Note: the PDK is modified. The flow below ran on IHP SG13G2 with a modified .lib file, in which the cells' delays, pin capacitances and power were randomly rescaled. The results are therefore not those of the original IHP SG13G2. The other PDK files (.lef, .gds, wire RC) are unchanged.

## config.mk

```make
export PLATFORM = ihp-sg13g2
export DESIGN_NAME = rv32i_lsu_flat
export DESIGN_NICKNAME = d
export VERILOG_FILES = /design/src/rtl/rv32i_lsu_pkg.sv /design/src/rtl/rv32i_lsu_if.sv /design/src/rtl/rv32i_load_align.sv /design/src/rtl/rv32i_lsu.sv /design/src/flat_wrapper.sv
export SDC_FILE = /design/constraint.sdc
export NUM_CORES = 1
export LEC_CHECK = 0
export ABC_AREA = 0
export BUFFER_PORTS_ARGS = -buffer_cell sg13g2_buf_2
export CAP_MARGIN = 30
export CORE_UTILIZATION = 58
export CTS_CLUSTER_SIZE = 8
export DETAILED_ROUTE_END_ITERATION = 10
export LIB_FILES = /design/modified/sg13g2_stdcell_typ_1p20V_25C.lib
export PLACE_DENSITY = 0.87
export REMOVE_ABC_BUFFERS = 1
export SKIP_CTS_REPAIR_TIMING = 1
export SYNTH_ARGS = -nofsm -noshare
export SYNTH_HDL_FRONTEND = slang
export SYNTH_SLANG_ARGS = --single-unit
export TNS_END_PERCENT = 5
```

## constraint.sdc

```tcl
create_clock -name clk -period 5.6 [get_ports clk]
set_input_delay 0.56 -clock clk [delete_from_list [all_inputs] [get_ports clk]]
set_output_delay 0.56 -clock clk [all_outputs]
set_load 0.03 [all_outputs]
```

## src/rtl/rv32i_lsu_pkg.sv

```systemverilog
`default_nettype none
// ============================================================================
// Module   : rv32i_lsu_pkg
// Purpose  : Shared types, byte-enable constants and helper functions for
//            the RV32I load/store unit and its load aligner.
// Contents : RV32I_INSTRUCTION_MNEMONIC_t, lsu_state_t, BE_* constants,
//            is_mem_op / is_store / is_half / is_word / lsu_be / lsu_wdata.
// Revision : 1.0 - initial release
// ============================================================================
package rv32i_lsu_pkg;

    typedef enum logic [5:0] {
        LUI, AUIPC, JAL, JALR, BEQ, BNE,
        ADDI, ADD, SUB, AND, OR, XOR,
        LB, LH, LW, LBU, LHU,
        SB, SH, SW,
        INVALID
    } RV32I_INSTRUCTION_MNEMONIC_t;

    typedef enum logic [1:0] {
        LSU_IDLE  = 2'd0,
        LSU_REQ   = 2'd1,
        LSU_DONE  = 2'd2,
        LSU_FAULT = 2'd3
    } lsu_state_t;

    localparam logic [3:0] BE_BYTE0 = 4'b0001;
    localparam logic [3:0] BE_BYTE1 = 4'b0010;
    localparam logic [3:0] BE_BYTE2 = 4'b0100;
    localparam logic [3:0] BE_BYTE3 = 4'b1000;
    localparam logic [3:0] BE_HALF0 = 4'b0011;
    localparam logic [3:0] BE_HALF1 = 4'b1100;
    localparam logic [3:0] BE_WORD  = 4'b1111;

    function automatic logic is_store(input RV32I_INSTRUCTION_MNEMONIC_t m);
        return (m == SB) || (m == SH) || (m == SW);
    endfunction

    function automatic logic is_mem_op(input RV32I_INSTRUCTION_MNEMONIC_t m);
        return (m == LB) || (m == LH) || (m == LW) || (m == LBU) ||
               (m == LHU) || is_store(m);
    endfunction

    function automatic logic is_half(input RV32I_INSTRUCTION_MNEMONIC_t m);
        return (m == LH) || (m == LHU) || (m == SH);
    endfunction

    function automatic logic is_word(input RV32I_INSTRUCTION_MNEMONIC_t m);
        return (m == LW) || (m == SW);
    endfunction

    function automatic logic [3:0] lsu_be(input RV32I_INSTRUCTION_MNEMONIC_t m,
                                          input logic [1:0] lo);
        logic [3:0] be;
        if (is_word(m)) begin
            be = BE_WORD;
        end else if (is_half(m)) begin
            be = lo[1] ? BE_HALF1 : BE_HALF0;
        end else begin
            case (lo)
                2'd0:    be = BE_BYTE0;
                2'd1:    be = BE_BYTE1;
                2'd2:    be = BE_BYTE2;
                default: be = BE_BYTE3;
            endcase
        end
        return be;
    endfunction

    // Store data is replicated across lanes so the byte enables alone select it.
    function automatic logic [31:0] lsu_wdata(input RV32I_INSTRUCTION_MNEMONIC_t m,
                                              input logic [31:0] d);
        logic [31:0] w;
        if (is_word(m)) begin
            w = d;
        end else if (is_half(m)) begin
            w = {2{d[15:0]}};
        end else begin
            w = {4{d[7:0]}};
        end
        return w;
    endfunction

endpackage
`default_nettype wire

```

## src/rtl/rv32i_lsu_if.sv

```systemverilog
`default_nettype none
// ============================================================================
// Module   : rv32i_lsu_if
// Purpose  : Data-memory request/acknowledge port of the load/store unit.
// Ports    : mem_req, mem_we, mem_addr, mem_wdata, mem_be (master -> slave)
//            mem_ack, mem_rdata                           (slave -> master)
// Revision : 1.0 - initial release
// ============================================================================
interface rv32i_lsu_if;
    logic        mem_req;
    logic        mem_we;
    logic [31:0] mem_addr;
    logic [31:0] mem_wdata;
    logic [3:0]  mem_be;
    logic        mem_ack;
    logic [31:0] mem_rdata;

    modport master (
        output mem_req, mem_we, mem_addr, mem_wdata, mem_be,
        input  mem_ack, mem_rdata
    );

    modport slave (
        input  mem_req, mem_we, mem_addr, mem_wdata, mem_be,
        output mem_ack, mem_rdata
    );
endinterface
`default_nettype wire

```

## src/rtl/rv32i_load_align.sv

```systemverilog
`default_nettype none
// ============================================================================
// Module   : rv32i_load_align
// Purpose  : Combinational load-data aligner: picks the addressed byte or
//            halfword from a 32-bit read word and sign/zero extends it.
// Ports    : rdata (32) in, addr_lo (2) in, mnemonic in, load_data (32) out
// Revision : 1.0 - initial release
// ============================================================================
module rv32i_load_align
    import rv32i_lsu_pkg::*;
(
    input  wire logic [31:0]                rdata,
    input  wire logic [1:0]                 addr_lo,
    input  wire RV32I_INSTRUCTION_MNEMONIC_t mnemonic,
    output logic [31:0]                     load_data
);
    logic [7:0]  w_byte;
    logic [15:0] w_half;

    always_comb begin
        case (addr_lo)
            2'd0:    w_byte = rdata[7:0];
            2'd1:    w_byte = rdata[15:8];
            2'd2:    w_byte = rdata[23:16];
            default: w_byte = rdata[31:24];
        endcase
        w_half = addr_lo[1] ? rdata[31:16] : rdata[15:0];

        case (mnemonic)
            LB:      load_data = {{24{w_byte[7]}}, w_byte};
            LBU:     load_data = {24'd0, w_byte};
            LH:      load_data = {{16{w_half[15]}}, w_half};
            LHU:     load_data = {16'd0, w_half};
            default: load_data = rdata;
        endcase
    end
endmodule
`default_nettype wire

```

## src/rtl/rv32i_lsu.sv

```systemverilog
`default_nettype none
// ============================================================================
// Module   : rv32i_lsu
// Purpose  : RV32I load/store unit. Registers a memory instruction, runs one
//            req/ack transaction on the data port, returns extended load data
//            and flags misaligned accesses and bus timeouts.
// Ports    : clk, rst (async, active-high)
//            start, mnemonic, addr, store_data          - from execute
//            busy, done, load_data, misaligned, bus_error - to core/writeback
//            bus (rv32i_lsu_if.master)                    - data memory
// Revision : 1.0 - initial release
// ============================================================================
module rv32i_lsu
    import rv32i_lsu_pkg::*;
#(
    parameter int TIMEOUT_CYCLES = 16
) (
    input  wire logic                        clk,
    input  wire logic                        rst,
    input  wire logic                        start,
    input  wire RV32I_INSTRUCTION_MNEMONIC_t mnemonic,
    input  wire logic [31:0]                 addr,
    input  wire logic [31:0]                 store_data,
    output logic                             busy,
    output logic                             done,
    output logic [31:0]                      load_data,
    output logic                             misaligned,
    output logic                             bus_error,
    rv32i_lsu_if.master                      bus
);
    localparam logic [7:0] TO_LAST = 8'(TIMEOUT_CYCLES - 1);

    lsu_state_t                  state_q, state_d;
    RV32I_INSTRUCTION_MNEMONIC_t op_q, op_d;
    logic [31:0]                 addr_q, addr_d;
    logic [31:0]                 sdata_q, sdata_d;
    logic [31:0]                 load_data_q, load_data_d;
    logic [7:0]                  cnt_q, cnt_d;
    logic                        mis_q, mis_d;
    logic                        berr_q, berr_d;

    logic                        w_misaligned;
    logic                        w_in_req;
    logic [31:0]                 w_aligned;

    assign w_misaligned = (is_half(mnemonic) && addr[0]) ||
                          (is_word(mnemonic) && (addr[1:0] != 2'b00));

    rv32i_load_align u_align (
        .rdata     (bus.mem_rdata),
        .addr_lo   (addr_q[1:0]),
        .mnemonic  (op_q),
        .load_data (w_aligned)
    );

    always_ff @(posedge clk or posedge rst) begin
        if (rst) begin
            state_q     <= LSU_IDLE;
            op_q        <= ADD;
            addr_q      <= 32'd0;
            sdata_q     <= 32'd0;
            load_data_q <= 32'd0;
            cnt_q       <= 8'd0;
            mis_q       <= 1'b0;
            berr_q      <= 1'b0;
        end else begin
            state_q     <= state_d;
            op_q        <= op_d;
            addr_q      <= addr_d;
            sdata_q     <= sdata_d;
            load_data_q <= load_data_d;
            cnt_q       <= cnt_d;
            mis_q       <= mis_d;
            berr_q      <= berr_d;
        end
    end

    always_comb begin
        state_d     = state_q;
        op_d        = op_q;
        addr_d      = addr_q;
        sdata_d     = sdata_q;
        load_data_d = load_data_q;
        cnt_d       = cnt_q;
        mis_d       = mis_q;
        berr_d      = berr_q;

        case (state_q)
            LSU_IDLE: begin
                if (start && is_mem_op(mnemonic)) begin
                    op_d    = mnemonic;
                    addr_d  = addr;
                    sdata_d = store_data;
                    cnt_d   = 8'd0;
                    berr_d  = 1'b0;
                    mis_d   = w_misaligned;
                    if (w_misaligned) begin
                        load_data_d = 32'd0;
                        state_d     = LSU_FAULT;
                    end else begin
                        state_d     = LSU_REQ;
                    end
                end
            end
            LSU_REQ: begin
                // Ack takes priority over the timeout on the same edge.
                if (bus.mem_ack) begin
                    if (!is_store(op_q)) begin
                        load_data_d = w_aligned;
                    end
                    state_d = LSU_DONE;
                end else if (cnt_q == TO_LAST) begin
                    berr_d      = 1'b1;
                    load_data_d = 32'd0;
                    state_d     = LSU_FAULT;
                end else begin
                    cnt_d = cnt_q + 8'd1;
                end
            end
            LSU_DONE, LSU_FAULT: begin
                mis_d   = 1'b0;
                berr_d  = 1'b0;
                state_d = LSU_IDLE;
            end
            default: state_d = LSU_IDLE;
        endcase
    end

    // Bus outputs are decoded from state so reset removes mem_req at once.
    assign w_in_req      = (state_q == LSU_REQ);
    assign busy          = (state_q != LSU_IDLE);
    assign done          = (state_q == LSU_DONE) || (state_q == LSU_FAULT);
    assign misaligned    = (state_q == LSU_FAULT) && mis_q;
    assign bus_error     = (state_q == LSU_FAULT) && berr_q;
    assign load_data     = load_data_q;

    assign bus.mem_req   = w_in_req;
    assign bus.mem_we    = w_in_req && is_store(op_q);
    assign bus.mem_addr  = w_in_req ? {addr_q[31:2], 2'b00} : 32'd0;
    assign bus.mem_be    = w_in_req ? lsu_be(op_q, addr_q[1:0]) : 4'd0;
    assign bus.mem_wdata = w_in_req ? lsu_wdata(op_q, sdata_q) : 32'd0;
endmodule
`default_nettype wire
```

## src/flat_wrapper.sv

```systemverilog
// flat-port wrapper written by rule: the top's interface ports become plain ports
module rv32i_lsu_flat import rv32i_lsu_pkg::*;
#(
    parameter int TIMEOUT_CYCLES = 16
)
  (clk, rst, start, mnemonic, addr, store_data, busy, done, load_data, misaligned, bus_error, bus_mem_req, bus_mem_we, bus_mem_addr, bus_mem_wdata, bus_mem_be, bus_mem_ack, bus_mem_rdata);
  rv32i_lsu_if bus_i ();
  input  wire logic clk;
  input  wire logic rst;
  input  wire logic start;
  input  wire RV32I_INSTRUCTION_MNEMONIC_t mnemonic;
  input  wire logic [31:0] addr;
  input  wire logic [31:0] store_data;
  output logic busy;
  output logic done;
  output logic [31:0] load_data;
  output logic misaligned;
  output logic bus_error;
  output wire logic [$bits(bus_i.mem_req)-1:0] bus_mem_req;
  output wire logic [$bits(bus_i.mem_we)-1:0] bus_mem_we;
  output wire logic [$bits(bus_i.mem_addr)-1:0] bus_mem_addr;
  output wire logic [$bits(bus_i.mem_wdata)-1:0] bus_mem_wdata;
  output wire logic [$bits(bus_i.mem_be)-1:0] bus_mem_be;
  input wire logic [$bits(bus_i.mem_ack)-1:0] bus_mem_ack;
  input wire logic [$bits(bus_i.mem_rdata)-1:0] bus_mem_rdata;
  assign bus_mem_req = bus_i.mem_req;
  assign bus_mem_we = bus_i.mem_we;
  assign bus_mem_addr = bus_i.mem_addr;
  assign bus_mem_wdata = bus_i.mem_wdata;
  assign bus_mem_be = bus_i.mem_be;
  assign bus_i.mem_ack = bus_mem_ack;
  assign bus_i.mem_rdata = bus_mem_rdata;
  rv32i_lsu #(.TIMEOUT_CYCLES(TIMEOUT_CYCLES)) u_core (.clk(clk), .rst(rst), .start(start), .mnemonic(mnemonic), .addr(addr), .store_data(store_data), .busy(busy), .done(done), .load_data(load_data), .misaligned(misaligned), .bus_error(bus_error), .bus(bus_i));
endmodule
```

## ihp-sg13g2_excerpts/config.mk

```make
# From ihp-sg13g2/config.mk (excerpt)
# The design's config.mk overrides what is set with ?=.
export DONT_USE_CELLS += \
sg13g2_lgcp_1 \
sg13g2_sighold \
sg13g2_slgcp_1 \
sg13g2_dfrbp_2
export IO_PLACER_V ?= Metal2
export IO_PLACER_H ?= Metal3
export CORE_MARGIN ?= 17.5
export PLACE_DENSITY ?= 0.65
export MIN_ROUTING_LAYER    ?= Metal2
export MAX_ROUTING_LAYER    ?= Metal5
```

## ihp-sg13g2_excerpts/tech.lef

```lef
# From ihp-sg13g2/lef/sg13g2_tech.lef (excerpt)
LAYER Metal2
  TYPE ROUTING ;
  DIRECTION VERTICAL ;
  PITCH 0.48 ;
  WIDTH 0.20 ;
END Metal2
LAYER Metal3
  TYPE ROUTING ;
  DIRECTION HORIZONTAL ;
  PITCH 0.42 ;
  WIDTH 0.20 ;
END Metal3
LAYER Metal4
  TYPE ROUTING ;
  DIRECTION VERTICAL ;
  PITCH 0.48 ;
  WIDTH 0.20 ;
END Metal4
LAYER Metal5
  TYPE ROUTING ;
  DIRECTION HORIZONTAL ;
  PITCH 0.42 ;
  WIDTH 0.20 ;
END Metal5
# From ihp-sg13g2/lef/sg13g2_stdcell.lef (excerpt)
SITE CoreSite
  CLASS CORE ;
  SIZE 0.48 BY 3.78 ;
END CoreSite
```

## ihp-sg13g2_excerpts/setRC.tcl

```tcl
# From ihp-sg13g2/setRC.tcl (excerpt)
# Resistance in kohm and capacitance in pF, per um of wire. Final timing uses extracted values instead.
set_layer_rc -layer Metal2 -resistance 2.53519E-03 -capacitance 1.69121E-04
set_layer_rc -layer Metal3 -resistance 1.54329E-03 -capacitance 1.82832E-04
set_layer_rc -layer Metal4 -resistance 6.31424E-04 -capacitance 1.66454E-04
set_layer_rc -layer Metal5 -resistance 6.84051E-04 -capacitance 8.57431E-05
set_wire_rc -signal -resistance 2.07259E-03 -capacitance 1.73072E-04
set_wire_rc -clock -resistance 2.48603E-03 -capacitance 1.44812E-04
```

## ihp-sg13g2_excerpts/modified/cells.lib

```liberty
/* Modified .lib (not the original IHP SG13G2 values) */
/* Excerpt of the modified library that the flow read. It holds, for a selection of cell families,
   the type with the most instances after synthesis of run 1. It also covers part of the worst setup
   path after synthesis of run 1. Some of that path's arcs have their delay table, with only the
   index points near the path's slews and loads. Further tables are examples, with their first few
   index points only. Other cells, attributes and tables are omitted. */
/* /design/modified/sg13g2_stdcell_typ_1p20V_25C.lib (modified) */
library (sg13g2_stdcell_typ_1p20V_25C) {
  delay_model : table_lookup;
  capacitive_load_unit (1,pf);
  leakage_power_unit : "1pW";
  time_unit : "1ns";
  voltage_unit : "1V";
  nom_voltage : 1.2;
  power_lut_template (POWER_7x7ds1) {
    variable_1 : input_transition_time;
    variable_2 : total_output_net_capacitance;
  }
  lu_table_template (TIMING_DELAY_7x7ds1) {
    variable_1 : input_net_transition;
    variable_2 : total_output_net_capacitance;
  }
  power_lut_template (passive_POWER_7x1ds1) {
    variable_1 : input_transition_time;
  }
  cell (sg13g2_a21oi_1) {
    area : 9.072;
    cell_leakage_power : 59.528;
    pin (Y) {
      direction : "output";
      function : "!((A1*A2)+B1)";
      max_capacitance : 0.3;
      timing () {
        related_pin : "A1";
        timing_sense : negative_unate;
        timing_type : combinational;
        cell_rise (TIMING_DELAY_7x7ds1) {
          index_1 ("0.0186, 0.0966");
          index_2 ("0.001, 0.0234, 0.039");
          values ( \
            "0.0431574, 0.164407, 0.247237", \
            "0.066836, 0.194269, 0.277489" \
          );
        }
      }
    }
    pin (A1) {
      direction : "input";
      capacitance : 0.00370712;
    }
    pin (A2) {
      direction : "input";
      capacitance : 0.00375087;
    }
    pin (B1) {
      direction : "input";
      capacitance : 0.0035403;
    }
  }
  cell (sg13g2_and2_1) {
    area : 9.072;
    cell_leakage_power : 89.4465;
    pin (X) {
      direction : "output";
      function : "(A*B)";
      max_capacitance : 0.3;
      timing () {
        related_pin : "A";
        timing_sense : positive_unate;
        timing_type : combinational;
        cell_rise (TIMING_DELAY_7x7ds1) {
          index_1 ("0.0186, 0.0966");
          index_2 ("0.001, 0.0234");
          values ( \
            "0.0662975, 0.135082", \
            "0.0984872, 0.168245" \
          );
        }
      }
      internal_power () {
        related_pin : "B";
        rise_power (POWER_7x7ds1) {
          index_1 ("0.0186, 0.0966, 0.174");
          index_2 ("0.001, 0.0234");
          values ( \
            "0.00484723, 0.00509689", \
            "0.0046943, 0.00491779", \
            "0.00466645, 0.00485274" \
          );
        }
      }
    }
    pin (A) {
      direction : "input";
      capacitance : 0.00282224;
    }
    pin (B) {
      direction : "input";
      capacitance : 0.00281509;
    }
  }
  cell (sg13g2_buf_4) {
    area : 14.5152;
    cell_leakage_power : 145.062;
    pin (X) {
      direction : "output";
      function : "A";
      max_capacitance : 1.2;
    }
    pin (A) {
      direction : "input";
      capacitance : 0.00373917;
    }
  }
  cell (sg13g2_buf_8) {
    area : 23.5872;
    pin (X) {
      direction : "output";
      function : "A";
      max_capacitance : 2.4;
      timing () {
        related_pin : "A";
        timing_sense : positive_unate;
        timing_type : combinational;
        cell_fall (TIMING_DELAY_7x7ds1) {
          index_1 ("0.0186, 0.0966, 0.174");
          index_2 ("0.001, 0.1872, 0.312");
          values ( \
            "0.0750186, 0.153015, 0.195519", \
            "0.119236, 0.198672, 0.241248", \
            "0.148675, 0.230686, 0.27328" \
          );
        }
      }
    }
    pin (A) {
      direction : "input";
      capacitance : 0.00865144;
    }
  }
  cell (sg13g2_dfrbpq_1) {
    area : 48.9888;
    cell_leakage_power : 214.417;
    pin (Q) {
      direction : "output";
      function : "IQ";
      max_capacitance : 0.3;
      timing () {
        related_pin : "CLK";
        timing_sense : non_unate;
        timing_type : rising_edge;
        cell_fall (TIMING_DELAY_7x7ds1) {
          index_1 ("0.0186, 0.0966");
          index_2 ("0.0234, 0.039");
          values ( \
            "0.209118, 0.243731", \
            "0.246853, 0.281603" \
          );
        }
      }
    }
    pin (CLK) {
      direction : "input";
      capacitance : 0.00249271;
      internal_power () {
        rise_power (passive_POWER_7x1ds1) {
          index_1 ("0.0186, 0.0966, 0.174");
          values ( \
            "0.0104945, 0.0101275, 0.0101526" \
          );
        }
      }
    }
    pin (D) {
      direction : "input";
      capacitance : 0.00127766;
    }
    pin (RESET_B) {
      direction : "input";
      capacitance : 0.00457799;
    }
    ff (IQ,IQN) {
      clear : "RESET_B'";
      clocked_on : "CLK";
      next_state : "D";
    }
  }
  cell (sg13g2_inv_1) {
    area : 5.4432;
    cell_leakage_power : 37.8019;
    pin (Y) {
      direction : "output";
      function : "!(A)";
      max_capacitance : 0.3;
      timing () {
        related_pin : "A";
        timing_sense : negative_unate;
        timing_type : combinational;
        cell_rise (TIMING_DELAY_7x7ds1) {
          index_1 ("0.0186, 0.0966");
          index_2 ("0.001, 0.0234");
          values ( \
            "0.0187139, 0.0772562", \
            "0.0362484, 0.115915" \
          );
        }
      }
    }
    pin (A) {
      direction : "input";
      capacitance : 0.00349829;
    }
  }
  cell (sg13g2_mux2_1) {
    area : 18.144;
    cell_leakage_power : 130.56;
    pin (X) {
      direction : "output";
      function : "(!S*A0)+(S*A1)";
      max_capacitance : 0.3;
      timing () {
        related_pin : "A0";
        timing_sense : positive_unate;
        timing_type : combinational;
        cell_rise (TIMING_DELAY_7x7ds1) {
          index_1 ("0.0186, 0.0966, 0.174");
          index_2 ("0.001, 0.0234");
          values ( \
            "0.0590995, 0.111927", \
            "0.0856657, 0.138743", \
            "0.103744, 0.157489" \
          );
        }
      }
      internal_power () {
        related_pin : "S";
        rise_power (POWER_7x7ds1) {
          index_1 ("0.0186, 0.0966, 0.174");
          index_2 ("0.001, 0.0234");
          values ( \
            "0.00635374, 0.00662016", \
            "0.0062898, 0.00654271", \
            "0.00626796, 0.00647131" \
          );
        }
      }
    }
    pin (A0) {
      direction : "input";
      capacitance : 0.00344788;
    }
    pin (A1) {
      direction : "input";
      capacitance : 0.00357692;
    }
    pin (S) {
      direction : "input";
      capacitance : 0.00626238;
    }
  }
  cell (sg13g2_nand2_1) {
    area : 7.2576;
    cell_leakage_power : 50.3723;
    pin (Y) {
      direction : "output";
      function : "!(A*B)";
      max_capacitance : 0.3;
    }
    pin (A) {
      direction : "input";
      capacitance : 0.00305909;
    }
    pin (B) {
      direction : "input";
      capacitance : 0.00315681;
    }
  }
  cell (sg13g2_nand2b_2) {
    area : 14.5152;
    pin (Y) {
      direction : "output";
      function : "!(!A_N*B)";
      max_capacitance : 0.6;
      timing () {
        related_pin : "A_N";
        timing_sense : positive_unate;
        timing_type : combinational;
        cell_fall (TIMING_DELAY_7x7ds1) {
          index_1 ("0.0186, 0.0966, 0.174");
          index_2 ("0.001, 0.0468");
          values ( \
            "0.101056, 0.22588", \
            "0.146864, 0.271957", \
            "0.178247, 0.304879" \
          );
        }
      }
    }
    pin (A_N) {
      direction : "input";
      capacitance : 0.00233166;
    }
    pin (B) {
      direction : "input";
      capacitance : 0.0059526;
    }
  }
  cell (sg13g2_nor2_1) {
    area : 7.2576;
    cell_leakage_power : 51.4126;
    pin (Y) {
      direction : "output";
      function : "!(A+B)";
      max_capacitance : 0.3;
    }
    pin (A) {
      direction : "input";
      capacitance : 0.00258458;
    }
    pin (B) {
      direction : "input";
      capacitance : 0.0024812;
    }
  }
  cell (sg13g2_nor3_1) {
    area : 9.072;
    pin (Y) {
      direction : "output";
      function : "!(A+B+C)";
      max_capacitance : 0.3;
      timing () {
        related_pin : "A";
        timing_sense : negative_unate;
        timing_type : combinational;
        cell_rise (TIMING_DELAY_7x7ds1) {
          index_1 ("0.0186, 0.0966, 0.174, 0.3294");
          index_2 ("0.0234, 0.039");
          values ( \
            "0.24253, 0.362685", \
            "0.266626, 0.387158", \
            "0.285721, 0.406441", \
            "0.320338, 0.443131" \
          );
        }
      }
    }
    pin (A) {
      direction : "input";
      capacitance : 0.00255933;
    }
    pin (B) {
      direction : "input";
      capacitance : 0.00256892;
    }
    pin (C) {
      direction : "input";
      capacitance : 0.00246395;
    }
  }
  cell (sg13g2_o21ai_1) {
    area : 9.072;
    cell_leakage_power : 92.4472;
    pin (Y) {
      direction : "output";
      function : "!((A1+A2)*B1)";
      max_capacitance : 0.3;
      timing () {
        related_pin : "A1";
        timing_sense : negative_unate;
        timing_type : combinational;
        cell_rise (TIMING_DELAY_7x7ds1) {
          index_1 ("0.0186, 0.0966");
          index_2 ("0.001, 0.0234, 0.039");
          values ( \
            "0.0835519, 0.279534, 0.41373", \
            "0.119185, 0.32004, 0.45459" \
          );
        }
      }
    }
    pin (A1) {
      direction : "input";
      capacitance : 0.00333783;
    }
    pin (A2) {
      direction : "input";
      capacitance : 0.00330719;
    }
    pin (B1) {
      direction : "input";
      capacitance : 0.00317753;
    }
  }
  cell (sg13g2_or2_1) {
    area : 9.072;
    cell_leakage_power : 81.5754;
    pin (X) {
      direction : "output";
      function : "(A+B)";
      max_capacitance : 0.3;
      timing () {
        related_pin : "A";
        timing_sense : positive_unate;
        timing_type : combinational;
        cell_rise (TIMING_DELAY_7x7ds1) {
          index_1 ("0.0186, 0.0966");
          index_2 ("0.001, 0.0234, 0.039");
          values ( \
            "0.0411477, 0.0893089, 0.121015", \
            "0.0682772, 0.11682, 0.148565" \
          );
        }
      }
    }
    pin (A) {
      direction : "input";
      capacitance : 0.00291312;
    }
    pin (B) {
      direction : "input";
      capacitance : 0.0027106;
    }
  }
  cell (sg13g2_tielo) {
    area : 7.2576;
    cell_leakage_power : 32.3949;
    pin (L_LO) {
      direction : "output";
      function : "0";
    }
  }
  cell (sg13g2_xnor2_1) {
    area : 14.5152;
    cell_leakage_power : 79.8545;
    pin (Y) {
      direction : "output";
      function : "!(A^B)";
      max_capacitance : 0.3;
      timing () {
        related_pin : "A";
        timing_sense : non_unate;
        timing_type : combinational;
        cell_rise (TIMING_DELAY_7x7ds1) {
          index_1 ("0.0186, 0.0966, 0.174");
          index_2 ("0.001, 0.0234, 0.039");
          values ( \
            "0.0375333, 0.128626, 0.190679", \
            "0.0565371, 0.150822, 0.213127", \
            "0.0683426, 0.169993, 0.232836" \
          );
        }
      }
    }
    pin (A) {
      direction : "input";
      capacitance : 0.00455365;
    }
    pin (B) {
      direction : "input";
      capacitance : 0.00412153;
    }
  }
}
```

(results with the modified .lib)
* The excerpt's cells in the synthesized netlist of run 1
** Cells by type
- mux2_1 :: number 117, area 2122.8 µm²
- dfrbpq_1 :: number 114, area 5584.7 µm²
- nand2_1 :: number 48, area 348.4 µm²
- and2_1 :: number 45, area 408.2 µm²
- a21oi_1 :: number 43, area 390.1 µm²
- nor2_1 :: number 42, area 304.8 µm²
- o21ai_1 :: number 32, area 290.3 µm²
- inv_1 :: number 21, area 114.3 µm²
- buf_4 :: number 17, area 246.8 µm²
- nor3_1 :: number 16, area 145.2 µm²
- buf_8 :: number 8, area 188.7 µm²
- nand2b_2 :: number 2, area 29.0 µm²
- or2_1 :: number 2, area 18.1 µm²
- xnor2_1 :: number 1, area 14.5 µm²
- tielo :: number 1, area 7.3 µm²
- other types (22) :: number 134, area 1627.1 µm²
- all cells :: number 643, area 11840.4 µm²

* Cell delays on the worst setup path before layout of run 1
OpenSTA, ideal clock, no wires.
** Start of the path
- Path type :: register to output
- Clock arrival at the launching flip-flop :: 0.0000 ns
** Arc by arc
- dfrbpq_1 :: timing arc CLK to Q, edge in and out rise to fall, slew at the input 0.0000 ns, output load 0.0385 pF, cell delay 0.2336 ns
- buf_8 :: timing arc A to X, edge in and out fall to fall, slew at the input 0.1236 ns, output load 0.0288 pF, cell delay 0.1415 ns
- nand2b_2 :: timing arc A_N to Y, edge in and out fall to fall, slew at the input 0.0358 ns, output load 0.0085 pF, cell delay 0.1316 ns
- buf_8 :: timing arc A to X, edge in and out fall to fall, slew at the input 0.0498 ns, output load 0.0419 pF, cell delay 0.1100 ns
- buf_1 :: timing arc A to X, edge in and out fall to fall, slew at the input 0.0382 ns, output load 0.0252 pF, cell delay 0.1434 ns
- buf_1 :: timing arc A to X, edge in and out fall to fall, slew at the input 0.1015 ns, output load 0.0337 pF, cell delay 0.1981 ns
- nor3_1 :: timing arc A to Y, edge in and out fall to rise, slew at the input 0.1320 ns, output load 0.0300 pF, cell delay 0.3264 ns
** End of the path
- Data arrival time :: 1.2846 ns
- Data required time :: 5.0400 ns
- Setup slack :: 3.7554 ns

(results with the modified .lib)
==> results of run 1 <==
==> worst max-delay path, stage by stage, from the launching register on <==
cell	delay [ns]
dfrbpq_1	0.24
nand3b_1	0.18
nor2_1	0.07
o21ai_1	0.48
buf_1	0.32
buf_1	0.24
nand3_1	0.15
a21oi_1	0.09
buf_2	0.17
==> metrics by stage <==
step / setup WS (ns) / total power, uW / instance area (sq um) / cells / util
2_1_floorplan: 1.44 / 1600 / 11000 / 589 / -
3_3_place_gp: 2.88 / 1730 / 13400 / 865 / 0.670
3_5_place_dp: 2.63 / 1750 / 13400 / 865 / 0.670
4_1_cts: 2.64 / 2990 / 15000 / 928 / 0.752
5_1_grt: 2.36 / 3090 / 15000 / 928 / 0.752
6_report: 2.66 / 2980 / 15000 / 928 / 0.752
==> how the worst max path moves through the flow <==
stage                   start  cells past startpoint              endpoint
3_3_place_gp      mnemonic[2]                     11  u_core.load_data[31]
2_1_floorplan     mnemonic[3]                      6       u_core.cnt_q[1]
6_report       u_core.op_q[3]                      8      bus_mem_wdata[9]
3_5_place_dp      mnemonic[4]                     11  u_core.load_data[23]
5_1_grt        u_core.op_q[2]                      8     bus_mem_wdata[11]
4_1_cts        u_core.op_q[3]                      8     bus_mem_wdata[11]
==> final cells by class <==
cell class / instances / area, sq um / share of cell area
repair buffers: 276 / 2380 / 0.159
tie cells: 2 / 14.5 / 0.000968
inverters: 22 / 125 / 0.00835
multi-input cells: 451 / 5260 / 0.351
clock buffers: 63 / 1630 / 0.109
flip-flops and latches: 114 / 5580 / 0.372
==> placed cells by master, fill, tap and decap left out, drive strengths merged <==
cell / n
mux2: 117
nand3: 17
buf: 339
a22oi: 11
nor2: 45
nand2: 50
nand4: 4
nor3: 18
o21ai: 32
or2: 2
xnor2: 1
dfrbpq: 114
a21o: 13
nor2b: 11
and4: 1
a21oi: 54
nand2b: 12
tielo: 2
nor4: 5
nand3b: 10
or3: 1
and2: 45
and3: 2
inv: 22
==> kinds of logic after synthesis <==
kind of cell | Yosys count
xor gates and xnor gates | 1
muxes | 117
AOI/OAI and AO/OA | 110
DFF | 114
buffers and inverters | 77
and+or+nand+nor | 223
other | 1
==> registers in the layout, indices dropped and copies added (netlist names) <==
name	cells
u_core.op_q	6
u_core.state_q	2
u_core.berr_q	1
u_core.sdata_q	32
u_core.mis_q	1
u_core.cnt_q	8
u_core.load_data	32
u_core.addr_q	32
==> per-layer routing <==
layer / share of wire / vias to the layer above / track usage
Metal5: 0 / - / 0
Metal4: 0.042 / 0 / 0.00243
Metal3: 0.46 / 208 / 0.191
Metal2: 0.50 / 2703 / 0.294
Metal1: - / 2848 / -
==> power breakdown <==
| part | internal, uW | switching, uW |
|---|---|---|
| sequential | 1250 | 93.0 |
| clock | 903 | 324 |
| combinational | 174 | 238 |
==> impl_metrics.tcl, run 1 <==
set metrics [dict create \
    reg2reg_to "u_core.load_data[9]" \
    holdWs_ns 0.288 \
    synth_top_area_share 0.472 \
    drv_fanout 1 \
    die_w_um 178 \
    cts.sinks 114 \
    grt_pass1_wl_um 42900 \
    hold_end "u_core.load_data[8]" \
    drc_errors 0 \
    tritoncts "done" \
    rsz0062_at_grt "false" \
    ir_drop_mv 8.95 \
    clkSlewWorstSetupHoldPaths_ns 0.03 \
    grt_use_total 0.119 \
    hold_viol 0 \
    place.gp.congestion 0.611 \
    syn_inst 643 \
    required_ns 5.04 \
    hold_path_class "reg -> reg" \
    start_util 0.594 \
    end_kind "output port" \
    hold_start "u_core.load_data[8]" \
    synth-simple-area-share 0.169 \
    wirelength_um 28100 \
    core_sq_um 19900 \
    setup.worst_path.class "reg -> out" \
    wl_metal3_um 13000 \
    htreeDepth 5 \
    nets 1022 \
    muxShareOfSynthArea 0.179 \
    drive_gt1_frac 0.323 \
    worst_r2r_path_depth 9 \
    synth_area_leaders "dfrbpq_1 47%, mux2_1 18%, and2_1 3.4%" \
    reg2reg_setup_slack_ns 3.04 \
    drt-metal2-wl_um 14000 \
    ctsRootBufferMaster "buf_8" \
    syn2layout_area_growth_pct 26.7 \
    num_rows 37 \
    ys_ff_latch 114 \
    worstPathMaxFanout 8 \
    power_leakage_uw 0.231 \
    die_area_sq_um 31600 \
    p_per_area_nw_per_um2 199 \
    synth_top_area_cell "dfrbpq_1" \
    io_buffers 209 \
    finClkSkew_ns 0.0111 \
    cts_max_path_buffers 3 \
    ys_warn_count 1 \
    max_freq_mhz 340 \
    drt_iter0_drc 320 \
    synth_cell_types 37 \
    tns_ns 0 \
    drt_pass1_iterations 4 \
    synth_comb_area_leader "multiplexers" \
    tightest_slew_ns 0.588 \
    synth_compound_area_frac 0.0951 \
    n_antenna_cell 0 \
    antenna_left 0 \
    synth.most_common_cell "mux2_1" \
    setup_viol 0 \
    status "complete, but fails checks" \
    nFillCells 800 \
    period_minus_slack_ns 2.94 \
    grt_pass1_vias 5892 \
    via_per_inst 6.21 \
    num_vias 5759 \
    rr_startpoint "u_core.op_q[2]" \
    synth_area_sq_um 11800 \
    fin_crit_sh 0.526 \
    drv_cap 0 \
    syn_area_per_cell_sq_um 18.4 \
    insertion_delay_ns 0.45 \
    min_path_cells 1 \
    grt_max_degree 17 \
    synth_ff_type "dfrbpq_1" \
    ys_top_cells_by_count "117 x mux2_1, 114 x dfrbpq_1, 48 x nand2_1" \
    antenna_found_initial 0 \
    startpoint_type "flop" \
    grt_overflow_total 0 \
    dr_wl_metal4_um 1180 \
    n_tap_cell 0 \
    report.final.slew_viol_count 0 \
    ys_seq_area_frac 0.472 \
    dpl.hpwl_um 21800 \
    post_drt_wl_per_cell_um 30.3 \
    synth-xor-area-share 0.00123 \
    slew_headroom 0.766 \
    io_pins 212 \
    violations "max-fanout violations" \
    cts_made_buffers 49 \
    die_h_um 178 \
    arrival_ns 2.38 \
]
Note: power is estimated with default switching activity, not from simulation.
==> run 2: changes to the inputs <==
--- a/config.mk
+++ b/config.mk
@@ -8,11 +8,11 @@
 export ABC_AREA = 0
 export BUFFER_PORTS_ARGS = -buffer_cell sg13g2_buf_2
 export CAP_MARGIN = 30
-export CORE_UTILIZATION = 58
+export CORE_UTILIZATION = 53
 export CTS_CLUSTER_SIZE = 8
 export DETAILED_ROUTE_END_ITERATION = 10
 export LIB_FILES = /design/modified/sg13g2_stdcell_typ_1p20V_25C.lib
-export PLACE_DENSITY = 0.87
+export PLACE_DENSITY = 0.8
 export REMOVE_ABC_BUFFERS = 1
 export SKIP_CTS_REPAIR_TIMING = 1
 export SYNTH_ARGS = -nofsm -noshare
==> constraint.sdc (replaced) <==
create_clock -name clk -period 2.8 [get_ports clk]
set_input_delay 0.28 -clock clk [delete_from_list [all_inputs] [get_ports clk]]
set_output_delay 0.28 -clock clk [all_outputs]
set_load 0.03 [all_outputs]
(results with the modified .lib)
==> run 2 against run 1 <==
The flow still finishes with violations (max-fanout violations). Combinational power rose by 110%. Sequential cell count did not move. Total power rose by 100%. Sequential share of layout area fell by 1.8 points. Wire length rose by 7.5%. Largest power group unchanged. Cell area rose by 5.2%. Critical path depth rose by 2. Critical endpoint is now bus_mem_wdata[17]. Core utilization fell by 3.3 points. Largest cell class unchanged.
==> impl_metrics.tcl, run 2 (same netlist as run 1, synthesis figures left out) <==
set metrics [dict create \
    final_area_sq_um 15800 \
    holdWs_ns 0.0239 \
    core_sq_um 21900 \
    drt-metal2-wl_um 15600 \
    drt_pass1_iterations 4 \
    insertion_delay_ns 0.44 \
    layout_common_cells "225 x buf_2, 117 x mux2_1, 114 x dfrbpq_1" \
    antenna_found_initial 0 \
    clkSlewWorstSetupHoldPaths_ns 0.03 \
    period_minus_slack_ns 2.59 \
    cts_made_buffers 49 \
    status "complete, but fails checks" \
    syn2layout_area_growth_pct 33.2 \
    antenna_left 0 \
    tns_ns 0 \
    place.gp.congestion 0.595 \
    fin_crit_sh 0.926 \
    cts_max_path_buffers 3 \
    place_inst 870 \
    drc_errors 0 \
    num_rows 39 \
    io_buffers 209 \
    end_kind "output port" \
    ctsRootBufferMaster "buf_8" \
    drt_iter0_drc 401 \
    tritoncts "done" \
    finClkSkew_ns 0.00488 \
    arrival_ns 2.31 \
    placed_area_sq_um 13400 \
    startpoint_type "flop" \
    htreeDepth 5 \
    drv_cap 0 \
    grt_max_degree 17 \
    n_tap_cell 0 \
    violations "max-fanout violations" \
    die_w_um 184 \
    p_per_area_nw_per_um2 382 \
    hold_path_class "in -> reg" \
    worstPathMaxFanout 8 \
    slew_headroom 0.801 \
    rsz0062_at_grt "false" \
    highest_layer "Metal5" \
    dpl.hpwl_um 21800 \
    dr_wl_metal4_um 1570 \
    setup_viol 0 \
    nets 1072 \
    fin_ws_ns 0.208 \
    wirelength_um 30300 \
    max_freq_mhz 386 \
    grt_pass1_wl_um 41300 \
    nFillCells 932 \
    num_vias 6077 \
    tightest_slew_ns 0.499 \
    required_ns 2.52 \
    via_per_inst 6.21 \
    grt_overflow_total 0 \
    layout_commonest_cell "buf_2" \
    wl_metal3_um 13100 \
    start_util 0.540 \
    grt_pass1_vias 5730 \
    hold_viol 0 \
    die_h_um 184 \
    drive_gt1_frac 0.309 \
    power_leakage_uw 0.277 \
    pre_cts_ws_ns 0.750 \
    post_drt_wl_per_cell_um 30.9 \
    die_area_sq_um 34000 \
    io_pins 212 \
    report.final.slew_viol_count 0 \
    grt_use_total 0.107 \
    setup.worst_path.class "reg -> out" \
    n_antenna_cell 0 \
    stdcell_count 978 \
    ir_drop_mv 6.80 \
    cts.sinks 114 \
    drv_fanout 1 \
]
## run 2: cell count changes in the layout (fill, tap and decap cells not counted), sizes merged
| cell | change |
|---|---|
| buf | +5 |
| dlygate4sd3 | +45 |
## run 2: metrics by stage
| step | util | power (uW) |
|---|---|---|
| floorplan | - | 3200 |
| global placement | 0.611 | 3470 |
| detailed placement | 0.611 | 3510 |
| CTS | 0.686 | 5960 |
| global route | 0.719 | 6230 |
| finish | 0.719 | 6020 |
## run 2: worst paths after layout
check	start	endpoint	slack (ns)	depth (start not counted)
worst max-delay path	u_core.op_q[0]	bus_mem_wdata[17]	0.21	10
worst min-delay path	addr[15]	u_core.addr_q[15]	0.02	2
worst max register to register	u_core.state_q[1]	u_core.load_data[10]	0.83	10
worst min register to register	u_core.load_data[28]	u_core.load_data[28]	0.29	1
max in group asynchronous	rst	u_core.load_data[27]	1.70	5
min in group asynchronous	rst	u_core.sdata_q[10]	0.32	3
## run 2: final cells by class
| class | instances | area (sq um) | share of cell area |
|---|---|---|---|
| clock buffers | 63 | 1630 | 0.103 |
| inverters | 22 | 125 | 0.00794 |
| multi-input cells | 451 | 5260 | 0.334 |
| flip-flops and latches | 114 | 5580 | 0.354 |
| tie cells | 2 | 14.5 | 0.000920 |
| repair buffers | 326 | 3160 | 0.200 |
## run 2: per-layer routing
metal / vias up / track usage
Metal5: - / 0
Metal4: 4 / 0
Metal3: 261 / 0.171
Metal2: 2849 / 0.265
Metal1: 2963 / -
## run 2: power by group
| group | switching (uW) | internal (uW) |
|---|---|---|
| sequential | 183 | 2500 |
| combinational | 496 | 384 |
| clock | 647 | 1810 |
## run 2: critical path, stage by stage (launching register included)
cell	delay, ns
dfrbpq_1	0.18
buf_1	0.16
inv_1	0.10
nor3_1	0.07
o21ai_1	0.36
buf_1	0.30
buf_2	0.21
buf_2	0.14
nand2_1	0.07
a21oi_1	0.10
buf_2	0.18
==> run 3: changes to the inputs <==
--- a/config.mk
+++ b/config.mk
@@ -6,13 +6,13 @@
 export NUM_CORES = 1
 export LEC_CHECK = 0
 export ABC_AREA = 0
-export BUFFER_PORTS_ARGS = -buffer_cell sg13g2_buf_2
 export CAP_MARGIN = 30
-export CORE_UTILIZATION = 53
+export CORE_UTILIZATION = 60
 export CTS_CLUSTER_SIZE = 8
 export DETAILED_ROUTE_END_ITERATION = 10
+export DONT_BUFFER_PORTS = 1
 export LIB_FILES = /design/modified/sg13g2_stdcell_typ_1p20V_25C.lib
-export PLACE_DENSITY = 0.8
+export PLACE_DENSITY = 0.77
 export REMOVE_ABC_BUFFERS = 1
 export SKIP_CTS_REPAIR_TIMING = 1
 export SYNTH_ARGS = -nofsm -noshare
(results with the modified .lib)
==> run 3 against run 2 <==
Cell count shrank 19%. Clock power is essentially flat. Wire length shrank 9.4%. Register-to-register slack improved by 0.16 ns. Count of clock-buffer cells in the layout is the same. Total power down 1.4%. The flow still finishes with violations (max-fanout violations). Critical path type unchanged. Core utilization up 2.9 points. Critical endpoint is now bus_mem_be[3]. Sequential share of layout area grew 3.8 points.
==> impl_metrics.tcl, run 3 (same netlist as run 1, synthesis figures left out) <==
set metrics [dict create \
    worst_r2r_path_depth 8 \
    slew_headroom 0.758 \
    layout_common_cells "117 x mux2_1, 114 x dfrbpq_1, 69 x dlygate4sd3_1" \
    die_h_um 175 \
    tightest_slew_ns 0.608 \
    drc_errors 0 \
    drt_iter0_drc 360 \
    p_per_area_nw_per_um2 416 \
    drv_fanout 1 \
    final_area_sq_um 14300 \
    grt_pass1_wl_um 36500 \
    hold_path_class "in -> reg" \
    tritoncts "done" \
    report.final.slew_viol_count 0 \
    rr_startpoint "u_core.state_q[0]" \
    drv_cap 0 \
    clkSlewWorstSetupHoldPaths_ns 0.03 \
    core_sq_um 19100 \
    start_util 0.621 \
    total_switching_power_uw 1300 \
    status "complete, but fails checks" \
    tns_ns 0 \
    drive_gt1_frac 0.119 \
    setup.worst_path.start "u_core.op_q[2]" \
    combPwrFrac 0.126 \
    clockPowerShare 0.415 \
    place.gp.congestion 0.577 \
    setup_viol 0 \
    io_buffers 0 \
    post_drt_wl_per_cell_um 34.7 \
    n_antenna_cell 0 \
    hold_viol 0 \
    die_area_sq_um 30800 \
    wirelength_um 27400 \
    ctsRootBufferMaster "buf_8" \
    n_tap_cell 0 \
    grt_max_degree 17 \
    io_pins 212 \
    min_path_cells 2 \
    grt_overflow_total 0 \
    seq_power_share 0.459 \
    period_minus_slack_ns 2.47 \
    cts_made_buffers 49 \
    cts.sinks 114 \
    rsz0062_at_grt "false" \
    placed_area_sq_um 11500 \
    max_freq_mhz 404 \
    setup.worst_path.class "reg -> out" \
    antenna_found_initial 0 \
    insertion_delay_ns 0.44 \
    ir_drop_mv 5.97 \
    grt_use_total 0.106 \
    worstPathMaxFanout 8 \
    startpoint_type "flop" \
    antenna_left 0 \
    violations "max-fanout violations" \
    layout_commonest_cell "mux2_1" \
    stdcell_count 791 \
    holdWs_ns 0.0417 \
    p_sw_frac 0.220 \
    dpl.hpwl_um 19200 \
    intPower_uw 4630 \
    hold_start "bus_mem_rdata[10]" \
    num_vias 5372 \
    num_rows 36 \
    power_leakage_uw 0.230 \
    arrival_ns 2.19 \
    htreeDepth 5 \
    end_kind "output port" \
    required_ns 2.52 \
    finClkSkew_ns 0.00824 \
    fin_total_pwr_uw 5930 \
    cts_max_path_buffers 3 \
    place_inst 659 \
    grt_pass1_vias 4833 \
    fin_crit_sh 0.884 \
    drt_pass1_iterations 4 \
    via_per_inst 6.79 \
    die_w_um 175 \
    syn2layout_area_growth_pct 20.5 \
    nets 885 \
]
run 3: cell types whose count changed in the layout (fill, tap and decap cells not counted), sizes merged:
cell | before | now
dlygate4sd3 | 45 | 69
buf | 344 | 133
run 3: critical path, stage by stage (launching register included):
cell and delay, ns:
dfrbpq_1 0.23, nand3b_1 0.13, nor2_1 0.05, o21ai_1 0.49, buf_1 0.36, nor2b_1 0.16, nand2b_1 0.12, a21oi_1 0.20
run 3: power groups by stage:
stage / Clock, uW / Sequential (uW) / Combinational (uW)
after floorplan: 0 / 2680 / 513
after global placement: 0 / 2710 / 635
after detailed placement: 0 / 2720 / 658
after CTS: 2460 / 2710 / 662
after global routing: 2570 / 2750 / 813
final: 2460 / 2720 / 749
run 3: area by class of cell:
class | instances | area (sq um)
inverters | 22 | 125
clock buffers | 63 | 1630
tie cells | 2 | 14.5
fillers | 704 | 4810
repair buffers | 139 | 1650
multi-input cells | 451 | 5260
flip-flops and latches | 114 | 5580
run 3: worst paths after layout:
kind / to / slack, ns
setup / recovery: bus_mem_be[3] / 0.33
hold / removal: u_core.load_data[10] / 0.04
setup reg to reg: u_core.load_data[13] / 0.99
hold reg to reg: u_core.addr_q[8] / 0.29
max in group asynchronous: u_core.sdata_q[13] / 1.86
min in group asynchronous: u_core.addr_q[21] / 0.09
run 3: stage by stage:
step                worst slack [ns]   util
finish                         0.325  0.748
global placement               0.830  0.603
detailed placement             0.770  0.603
CTS                            0.298  0.689
floorplan                      -1.08      -
global route                   0.178  0.748
run 3: per-layer routing:
layer	share of wire	wire (um)	vias to the layer above	track usage
Metal3	0.44	12200	196	0.169
Metal5	0	0	-	0
Metal4	0.042	1150	0	0.000733
Metal2	0.51	14100	2594	0.264
Metal1	-	-	2582	-
